[src/rtl/direction_sequencer.sv]
// direction_sequencer: game-state FSM with a buffered turn queue for a grid-movement game.
// Define DIR_QUEUE_EN for a 2-entry turn FIFO; without it a single overwrite slot is used.
module direction_sequencer (
  input  logic       clk,
  input  logic       reset,
  input  logic [1:0] direction_in,
  input  logic       direction_valid_in,
  input  logic       start_pause_event_in,
  input  logic       reset_event_in,
  input  logic       tick_in,
  input  logic       game_over_in,
  output logic [1:0] cur_dir_out,
  output logic       step_out,
  output logic [1:0] state_out,
  output logic       game_reset_out,
  output logic [1:0] q_count_out,
  output logic       drop_out
);

  localparam logic [1:0] S_IDLE  = 2'b00;
  localparam logic [1:0] S_RUN   = 2'b01;
  localparam logic [1:0] S_PAUSE = 2'b10;
  localparam logic [1:0] S_OVER  = 2'b11;

  localparam logic [1:0] DIR_RIGHT = 2'b11;

  logic [1:0] state_q, state_d;
  logic [1:0] cur_q, cur_d;
  logic [1:0] cnt_q, cnt_d;
  logic [1:0] q0_q, q0_d;
`ifdef DIR_QUEUE_EN
  logic [1:0] q1_q, q1_d;
  logic [1:0] post_q0;
`endif
  logic       step_q, drop_q, grst_q;
  logic       step_d, drop_d, grst_d;

  logic       run_active;
  logic       flush;
  logic       pop_en;
  logic [1:0] post_cur;
  logic [1:0] post_cnt;
  logic [1:0] ref_dir;
  logic       full_block;
  logic       push_reject;
  logic       push_ok;

  // Movement and queue activity only when running and no higher-priority event.
  assign run_active = (state_q == S_RUN) && !reset_event_in && !game_over_in;
  assign flush      = reset_event_in || ((state_q == S_OVER) && start_pause_event_in);

  // A same-cycle tick pops first; the push is judged against the post-pop view.
  assign pop_en   = run_active && tick_in && (cnt_q != 2'd0);
  assign post_cur = pop_en ? q0_q : cur_q;
  assign post_cnt = pop_en ? (cnt_q - 2'd1) : cnt_q;

`ifdef DIR_QUEUE_EN
  assign post_q0    = pop_en ? q1_q : q0_q;
  assign full_block = (post_cnt == 2'd2);

  always_comb begin
    ref_dir = post_cur;
    if (post_cnt == 2'd1) begin
      ref_dir = post_q0;
    end else if (post_cnt == 2'd2) begin
      ref_dir = q1_q;
    end
  end
`else
  assign full_block = 1'b0;
  assign ref_dir    = post_cur;
`endif

  // Codes differing only in bit 0 are opposites (up/down, left/right).
  assign push_reject = (direction_in == ref_dir) ||
                       ((direction_in ^ ref_dir) == 2'b01) ||
                       full_block;
  assign push_ok     = run_active && direction_valid_in && !push_reject;

  assign step_d = run_active && tick_in;
  assign drop_d = run_active && direction_valid_in && push_reject;
  assign grst_d = flush;

  always_comb begin
    state_d = state_q;
    if (reset_event_in) begin
      state_d = S_IDLE;
    end else begin
      case (state_q)
        S_IDLE:  if (start_pause_event_in) state_d = S_RUN;
        S_RUN: begin
          if (game_over_in) begin
            state_d = S_OVER;
          end else if (start_pause_event_in) begin
            state_d = S_PAUSE;
          end
        end
        S_PAUSE: if (start_pause_event_in) state_d = S_RUN;
        S_OVER:  if (start_pause_event_in) state_d = S_IDLE;
        default: state_d = S_IDLE;
      endcase
    end
  end

  always_comb begin
    cur_d = post_cur;
    cnt_d = post_cnt;
`ifdef DIR_QUEUE_EN
    q0_d  = post_q0;
    q1_d  = q1_q;
    if (push_ok) begin
      if (post_cnt == 2'd0) begin
        q0_d = direction_in;
      end else begin
        q1_d = direction_in;
      end
      cnt_d = post_cnt + 2'd1;
    end
`else
    q0_d  = q0_q;
    if (push_ok) begin
      q0_d  = direction_in;
      cnt_d = 2'd1;
    end
`endif
    if (flush) begin
      cnt_d = '0;
      cur_d = DIR_RIGHT;
    end
  end

  always_ff @(posedge clk) begin
    if (reset) begin
      state_q <= S_IDLE;
      cur_q   <= DIR_RIGHT;
      cnt_q   <= '0;
      q0_q    <= '0;
`ifdef DIR_QUEUE_EN
      q1_q    <= '0;
`endif
      step_q  <= 1'b0;
      drop_q  <= 1'b0;
      grst_q  <= 1'b0;
    end else begin
      state_q <= state_d;
      cur_q   <= cur_d;
      cnt_q   <= cnt_d;
      q0_q    <= q0_d;
`ifdef DIR_QUEUE_EN
      q1_q    <= q1_d;
`endif
      step_q  <= step_d;
      drop_q  <= drop_d;
      grst_q  <= grst_d;
    end
  end

  assign cur_dir_out    = cur_q;
  assign step_out       = step_q;
  assign state_out      = state_q;
  assign game_reset_out = grst_q;
  assign q_count_out    = cnt_q;
  assign drop_out       = drop_q;

endmodule
[config.mk]
export PLATFORM = asap7
export DESIGN_NAME = direction_sequencer
export DESIGN_NICKNAME = d
export VERILOG_FILES = /design/src/rtl/direction_sequencer.sv
export SDC_FILE = /design/constraint.sdc
export NUM_CORES = 1
export LEC_CHECK = 0
export BUFFER_PORTS_ARGS = -buffer_cell BUFx2_ASAP7_75t_R
export CORE_UTILIZATION = 40
export CORNER = BC
export DETAILED_ROUTE_END_ITERATION = 16
export HOLD_SLACK_MARGIN = 8.0
export PLACE_DENSITY = 0.67
export SYNTH_ARGS = -nofsm -noshare
export SYNTH_HDL_FRONTEND = slang
export SYNTH_SLANG_ARGS = --single-unit
export TNS_END_PERCENT = 30
[constraint.sdc]
# times in ps, capacitances in fF
create_clock -name clk -period 174 [get_ports clk]
set_clock_uncertainty 15 [all_clocks]
set_input_delay 34.8 -clock clk [delete_from_list [all_inputs] [get_ports clk]]
set_output_delay 34.8 -clock clk [all_outputs]
set_load 2 [all_outputs]
# --- Yosys cells after proc, flatten, opt, wreduce, memory -nomap -nowiden ---
# Cells that the tools add are included.
# W data, S select, Z words.
totals:
  in_bits: 9
  register_bits: 11
classes:
  n_bitwise: 1
  n_reduce_logical: 21
  addsub: 1
  eq_ne: 8
  muxes: 8
op_table:
  columns: ["operator", "n"]
  rows:
  - ["$mux W2", 5]
  - ["$logic_and A1 B1 Y1", 8]
  - ["$pmux W2 S3", 1]
  - ["$reduce_or A2 Y1", 3]
  - ["$eq A2 B1 Y1 const B", 2]
  - ["$eq A2 B2 Y1 const B", 2]
  - ["$reduce_bool A2 Y1", 2]
  - ["$logic_not A1 Y1", 3]
  - ["$ne A3 B3 Y1 const B", 1]
  - ["$reduce_and A3 Y1", 1]
  - ["$reduce_or A3 Y1", 1]
  - ["$eq A2 B2 Y1", 1]
  - ["$logic_not A2 Y1", 1]
  - ["$logic_or A1 B1 Y1", 2]
  - ["$mux W1", 2]
  - ["$ne A2 B1 Y1 const B", 1]
  - ["$ne A2 B2 Y1 const B", 1]
  - ["$sub A2 B1 Y2 const B", 1]
  - ["$xor A2 B2 Y2", 1]

# --- Depth between registers and ports, before layout ---
# Gate-level depths: netlist (run 1).
logic_depth:
  depth_word: 12
  mapped_depth: 5

# --- Least setup slack after synthesis (run 1) ---
# No wires, ideal clock.
synth_timing:
  path_type: "register -> register"
  start: "reg state_q[1] (netlist: state_out[1])"
  end: "reg drop_q (netlist: drop_out)"
  slack_ps: -21.6
  required_ps: 143.6
  path_buffers: 0
  t_arrival_ps: 165.2
  stages_incl_launch_ff: 6
  period_less_slack_ps: 195.6
  path_cell_list: "DFFHQNx1 > INVx5 > OR4x1 > OR3x2 > NAND3x1 > AND5x2"
synth_between:
  elab_chain_cells: 10
synth_lines:
  columns: ["item", "line_no", "source"]
  rows:
  - ["start, declared", "27", "logic [1:0] state_q, state_d;"]
  - ["start signal, assigned", "145", "state_q <= state_d;"]
  - ["$eq A2 B1 Y1 (*)", "49", "assign run_active = (state_q == S_RUN) && !reset_event_in && !game_over_in;"]
  - ["$logic_and A1 B1 Y1 (*) (2 in a row)", "49", null]
  - ["$logic_and A1 B1 Y1 (2 in a row)", "53", "assign pop_en = run_active && tick_in && (cnt_q != 2'd0);"]
  - ["$mux W2", "54", "assign post_cur = pop_en ? q0_q : cur_q;"]
  - ["$xor A2 B2 Y2", "76", "((direction_in ^ ref_dir) == 2'b01) ||"]
  - ["$eq A2 B1 Y1", "76", null]
  - ["$logic_or A1 B1 Y1", "75", "assign push_reject = (direction_in == ref_dir) ||"]
  - ["$logic_and A1 B1 Y1 (*)", "81", "assign drop_d = run_active && direction_valid_in && push_reject;"]
  - ["end signal, assigned", "153", "drop_q <= drop_d;"]
  - ["end, declared", "35", "logic step_q, drop_q, grst_q;"]
# Every way passes the cells marked *; elsewhere a longest branch is shown, timed or not.
# A chain may end at the register's enable or synchronous reset.

# --- Worst setup path in the final report (run 1) ---
# Ends and elaborated chain as after synthesis.

==> results of run 1 <==
-- kinds of logic (layout without fill, tap and decap cells) --
group                  count (synthesis)  after routing  synth area share
AOI/OAI and AO/OA                     18             18             0.236
buffers and inverters                 18             54            0.0916
DFF                                   11             11             0.342
and+or+nand+nor                       29             29             0.331
-- synthesized netlist by cell type --
library cell | instances | area share
DFFHQNx1 | 11 | 0.34
AND2x2 | 1 | 0.0093
INVx2 | 1 | 0.0062
AND4x2 | 1 | 0.012
AO21x2 | 1 | 0.011
AO21x1 | 5 | 0.047
AO211x2 | 2 | 0.050
OR3x1 | 2 | 0.019
NAND2x1 | 11 | 0.10
OR3x2 | 1 | 0.011
AND3x1 | 5 | 0.047
INVx5 | 1 | 0.011
OR4x1 | 1 | 0.011
INVx1 | 16 | 0.075
AND5x2 | 2 | 0.062
AOI211x1 | 1 | 0.019
NAND3x1 | 1 | 0.017
AND4x1 | 2 | 0.022
AO221x2 | 1 | 0.017
NOR2x1 | 2 | 0.019
OA211x2 | 4 | 0.050
OA21x2 | 4 | 0.043
-- cell type report --
cell class | instances | area (um2)
fill | 125 | 8.72
multi-input combinational | 47 | 5.32
sequential | 11 | 3.22
timing repair buffer | 32 | 2.65
tap | 34 | 0.991
inverter | 18 | 0.860
clock buffer | 4 | 0.292
-- sequential cells by signal, indices dropped and copies added, names as in the netlist --
| name | cells |
|---|---|
| cur_dir_out | 2 |
| q0_q | 2 |
| q_count_out | 2 |
| state_out | 2 |
| drop_out | 1 |
| game_reset_out | 1 |
| step_out | 1 |
-- power by group --
group          switching (mW)  leakage, nW  internal [mW]
Sequential           0.000888         1.77         0.0965
Combinational          0.0138         6.81         0.0134
Clock                  0.0320        0.174         0.0305
-- metal layers --
metal,vias up,wire length (um),global-route usage
M1,331,-,-
M2,397,65,0.0973
M3,42,86,0.0950
M4,17,11,0.0206
M5,0,13,0.0324
M6,0,0,0
M7,-,0,0
-- repair_timing --
action / CTS / global route
setup buffers: 1 / 0
resized for setup: 0 / 0
hold buffers: 1 / 0
pin swaps: 4 / 1
hold endpoints to repair: 1 / 0
cloned: 0 / 0
endpoints found under the setup margin: 3 / 4
-- stage by stage --
stage | total power [mW] | TNS [ps] | utilization | cells
detailed placement | 0.127 | -37.9 | 0.584 | 140
global placement | 0.127 | -31.8 | 0.584 | 140
finish | 0.187 | -5.67 | 0.605 | 146
CTS | 0.189 | -5.86 | 0.605 | 146
global route | 0.193 | -13.6 | 0.605 | 146
floorplan | 0.112 | -42.9 | - | 76
-- cell usage in the layout (no fill, tap or decap), drive strengths merged --
master	count
AO21	6
AND2	1
AOI211	1
DFFHQN	11
OA211	4
AO211	2
OR4	1
NAND3	1
BUF	36
NOR2	2
OA21	4
NAND2	11
OR3	3
INV	18
AND3	5
AND5	2
AND4	3
AO221	1
-- critical path: cells and delay by family (launching register included) --
family	cells	cell delay [ps]
simple gates	4	97
flops	1	50
buf+inv	1	6
-- how the worst max path moves through the flow --
stage                              start             endpoint  slack [ps]  cells past startpoint
2_1_floorplan  state_out[1]$_SDFFE_PP0P_  drop_out$_SDFF_PP0_         -13                      5
3_3_place_gp              reset_event_in  drop_out$_SDFF_PP0_         -12                      6
3_5_place_dp              reset_event_in  drop_out$_SDFF_PP0_         -13                      6
4_1_cts        state_out[1]$_SDFFE_PP0P_  drop_out$_SDFF_PP0_          -4                      5
5_1_grt        state_out[1]$_SDFFE_PP0P_  drop_out$_SDFF_PP0_          -7                      5
6_report       state_out[1]$_SDFFE_PP0P_  drop_out$_SDFF_PP0_          -3                      5
==> flow_summary.json, run 1 <==
{
  "outcome": "complete, but fails checks",
  "violations": "setup timing",
  "whs_endpoint": "state_out[1]$_SDFFE_PP0P_",
  "core-area_um2": 22.1,
  "rows": 17,
  "die-area_um2": 46.8,
  "cap_violations": 0,
  "htree_num_levels": 1,
  "nets": 122,
  "crit_chain": "INVx5, OR4x1, OR3x2, NAND3x1, AND5x2",
  "min_from": "reset",
  "detail_route.wl_per_cell_um": 1.21,
  "fp.dieW_um": 6.84,
  "finalSetupViolCount": 2,
  "via_per_inst": 5.39,
  "crit_type": "flip-flop to flip-flop",
  "synth_seq_area_share": 0.342,
  "r2r_start": "state_out[1]$_SDFFE_PP0P_",
  "power_density_nw_per_um2": 14000,
  "hold_ws_ps": 12.4,
  "cp_data_arrival_time_ps": 184,
  "fmax_mhz": 5630,
  "rsz0062_at_grt": "true",
  "slew_headroom": 0.889,
  "dp_slack_ps": -13.4,
  "crit_slowest_cell": "DFFHQNx2",
  "cts_root_buf": "BUFx2",
  "rr_endpoint": "drop_out$_SDFF_PP0_",
  "finalCriticalPeriod_ps": 177,
  "diodes": 0,
  "ir_drop_mv": 4.54,
  "avgSynthCellArea_um2": 0.124,
  "ys_warn_count": 1,
  "grt_max_degree": 8,
  "syn_nets": 85,
  "cts_buffers": 3,
  "grt.total_usage": 0.0498,
  "required_ps": 181,
  "routabilityCongestion": 0.515,
  "leakagePower_nw": 8.76,
  "io_pins": 18,
  "clkTransAtPathRegs_ps": 16,
  "clk_latency_ps": 30,
  "cts_tree": "done",
  "final-hold-violation-count": 0,
  "routed_wl_um": 177,
  "crit_fanout": 3,
  "grt-ovfl-total": 0,
  "initial_utilization": 0.426,
  "route.detailed.drc": 0,
  "reg2reg_depth": 5,
  "vias": 787,
  "clockBufferDepth": 2,
  "fin_area_um2": 13.3,
  "grt_pass1_vias": 754,
  "min_path_cells": 3,
  "synth.distinct_cells": 22,
  "drv_slew": 0,
  "grt_pass1_wl_um": 299,
  "cpPeakStageDelay_ps": 50,
  "syn_inst": 76,
  "worst_setup_path_end_kind": "flip-flop",
  "drtIter0Drc": 33,
  "dpl.hpwl_um": 149,
  "rrSetupSlack_ps": -3,
  "worst_slack_ps": -3.49,
  "syn2layout_area_growth_pct": 42.1,
  "cp-start-kind": "flip-flop",
  "fin_crit_sh": 1.02,
  "ys_seq_elements": 11,
  "syn_area_um2": 9.39,
  "first_pass_iters": 2,
  "min_path_type": "input port to flip-flop",
  "tightest_slew_ps": 35.5,
  "port_buffers": 17,
  "placed_cell_area_um2": 12.9,
  "drive_gt1_frac": 0.500,
  "die_h_um": 6.84,
  "clkSinkCount": 11,
  "ant_nets": 0
}
(Power assumes the default switching activity.)
==> run 2: changes to the inputs <==
--- a/config.mk
+++ b/config.mk
@@ -7,2 +7,3 @@
 export LEC_CHECK = 0
+export ABC_AREA = 1
 export BUFFER_PORTS_ARGS = -buffer_cell BUFx2_ASAP7_75t_R
==> constraint.sdc (replaced) <==
# times in ps, capacitances in fF
create_clock -name clk -period 145 [get_ports clk]
set_clock_uncertainty 15 [all_clocks]
set_input_delay 29 -clock clk [delete_from_list [all_inputs] [get_ports clk]]
set_output_delay 29 -clock clk [all_outputs]
set_load 10 [all_outputs]
==> run 2 against run 1 <==
Compared with the run above: first-iteration DRC count decreased by 48%; worst setup slack got worse by 26 ps; highest routed layer unchanged; the flow still finishes with violations (setup timing); clock power increased by 22%; critical path type unchanged.
==> flow_summary.json, run 2 <==
{
  "synth_seq_area_share": 0.348,
  "synth_ff_type": "DFFHQNx1",
  "dr_wl_m4_um": 13,
  "finish.utilization": 0.655,
  "combPwrFrac": 0.176,
  "cp_data_arrival_time_ps": 182,
  "routed_wl_um": 172,
  "required_ps": 153,
  "fin_crit_sh": 1.20,
  "power_mw": 0.235,
  "crit_fanout": 3,
  "fp.dieW_um": 6.80,
  "clkTransAtPathRegs_ps": 16,
  "clkSinkCount": 11,
  "first_pass_iters": 2,
  "avgSynthCellArea_um2": 0.123,
  "port_buffers": 17,
  "synth_area_leaders": "DFFHQNx1, OAI21x1, INVx1",
  "worst_setup_path_end_kind": "flip-flop",
  "syn_nets": 84,
  "core-area_um2": 21.8,
  "ys_top_cells_by_count": "INVx1, DFFHQNx1, OAI21x1",
  "placed_cell_area_um2": 13.1,
  "cell_internal_pwr_mw": 0.171,
  "vias": 742,
  "cts_root_buf": "BUFx2",
  "drive_gt1_frac": 0.529,
  "violations": "setup timing",
  "fin_area_um2": 14.3,
  "dpl.hpwl_um": 150,
  "drv_slew": 0,
  "initial_utilization": 0.423,
  "p_clk_frac": 0.325,
  "m2Wirelength_um": 67,
  "grt_max_degree": 7,
  "cap_violations": 0,
  "cp-start-kind": "flip-flop",
  "syn_area_um2": 9.23,
  "nets": 129,
  "final-hold-violation-count": 0,
  "drtIter0Drc": 17,
  "worst_slack_ps": -29.4,
  "crit_type": "flip-flop to flip-flop",
  "pwr-share-seq": 0.499,
  "grt-ovfl-total": 0,
  "wl_m3_um": 85,
  "dp_slack_ps": -37.6,
  "syn2layout_area_growth_pct": 54.8,
  "cts_buffers": 3,
  "ir_drop_mv": 8.26,
  "htree_num_levels": 1,
  "diodes": 0,
  "min_path_type": "input port to flip-flop",
  "ys_async_sr_fraction": 0,
  "switching_power_mw": 0.0638,
  "synth.distinct_cells": 19,
  "layout_common_cells": "BUFx3, BUFx2, INVx1",
  "die_h_um": 6.80,
  "slew_headroom": 0.892,
  "via_per_inst": 4.85,
  "syn_inst": 75,
  "rows": 17,
  "ys_warn_count": 1,
  "leakagePower_nw": 10.3,
  "cts_tree": "done",
  "finalCriticalPeriod_ps": 174,
  "route.detailed.drc": 0,
  "fin_setup_tns_ps": -240,
  "power_density_nw_per_um2": 16400,
  "fmax_mhz": 5730,
  "tightest_slew_ps": 34.5,
  "rsz0062_at_grt": "true",
  "die-area_um2": 46.3,
  "synth.most_common_cell": "INVx1",
  "synth_top_area_frac": 0.348,
  "io_pins": 18,
  "detail_route.wl_per_cell_um": 1.12,
  "clk_latency_ps": 30,
  "clockBufferDepth": 2,
  "outcome": "complete, but fails checks",
  "finalSetupViolCount": 13,
  "synth_top_area_cell": "DFFHQNx1",
  "ys_seq_elements": 11,
  "grt.total_usage": 0.0542,
  "swShare": 0.272,
  "grt_pass1_wl_um": 313,
  "grt_pass1_vias": 796,
  "final_common_cell": "BUFx3",
  "ant_nets": 0,
  "routabilityCongestion": 0.469
}
-- run 2: cell types whose count changed in the layout (fill, tap and decap cells not counted), moves of 3 or more --
cell | before | now
BUFx3 | 12 | 21
NAND2x1 | 11 | 2
AOI21x1 | 0 | 4
BUFx6f | 2 | 6
NOR2x1 | 2 | 7
OA211x2 | 4 | 1
BUFx2 | 22 | 16
OAI21x1 | 0 | 8
-- run 2: power by group through the flow --
| stage | clock network (mW) | registers (mW) | logic, mW |
|---|---|---|---|
| finish | 0.0763 | 0.117 | 0.0414 |
| CTS | 0.0783 | 0.117 | 0.0410 |
| global placement | 0 | 0.121 | 0.0376 |
| detailed placement | 0 | 0.121 | 0.0378 |
| global route | 0.0812 | 0.117 | 0.0429 |
| floorplan | 0 | 0.121 | 0.0201 |
-- run 2: path summary, 6_finish.rpt --
kind | slack, ps | endpoint | startpoint | cells after the start
worst max-delay path | -29 | q_count_out[1]$_SDFFE_PP0P_ | state_out[0]$_SDFFE_PP0P_ | 7
worst min-delay path | 10 | q0_q[0]$_SDFFE_PP0P_ | direction_in[0] | 4
worst max register to register | -29 | q_count_out[1]$_SDFFE_PP0P_ | state_out[0]$_SDFFE_PP0P_ | 7
worst min register to register | 32 | cur_dir_out[0]$_SDFF_PP1_ | cur_dir_out[0]$_SDFF_PP1_ | 2
-- run 2: stage by stage --
stage                     hold slack, ps  instances
after CTS                           9.40        152
after global routing                8.82        153
after floorplan                     8.73         75
final                               9.85        153
after detailed placement            28.3        144
after global placement              28.8        144
-- run 2: area by class of cell --
type | count | area [um2]
sequential | 11 | 3.22
multi-input combinational | 45 | 5.12
clock buffer | 4 | 0.292
timing repair buffer | 40 | 3.70
tap | 34 | 0.991
inverter | 19 | 0.962
fill | 119 | 7.52
-- run 2: kinds of logic after synthesis --
group	Yosys count	share of synthesized area
AND/OR/NAND/NOR	24	0.308
AO/OA/AOI/OAI	21	0.246
buffers and inverters	19	0.0979
flip-flops	11	0.348
-- run 2: layer usage --
metal | share of wire | GRT usage
M2 | 0.39 | 0.115
M3 | 0.49 | 0.105
M4 | 0.076 | 0.0257
M5 | 0.029 | 0.0195
M6 | 0 | 0
M7 | 0 | 0
-- run 2: critical path, stage by stage (launching register included) --
cell and delay (ps):
DFFHQNx1 50, INVx3 8, NAND2x1 10, NOR3x1 17
AOI21x1 17, OAI21x1 13, NAND3x1 17, AND3x1 20
-- run 2: repair_timing --
action / CTS / global route
endpoints found under the hold margin: 3 / 0
cloned: 0 / 0
hold buffers: 3 / 0
setup buffers: 1 / 1
setup endpoints to repair: 14 / 16
gates resized for setup: 20 / 3
pin swaps: 2 / 1
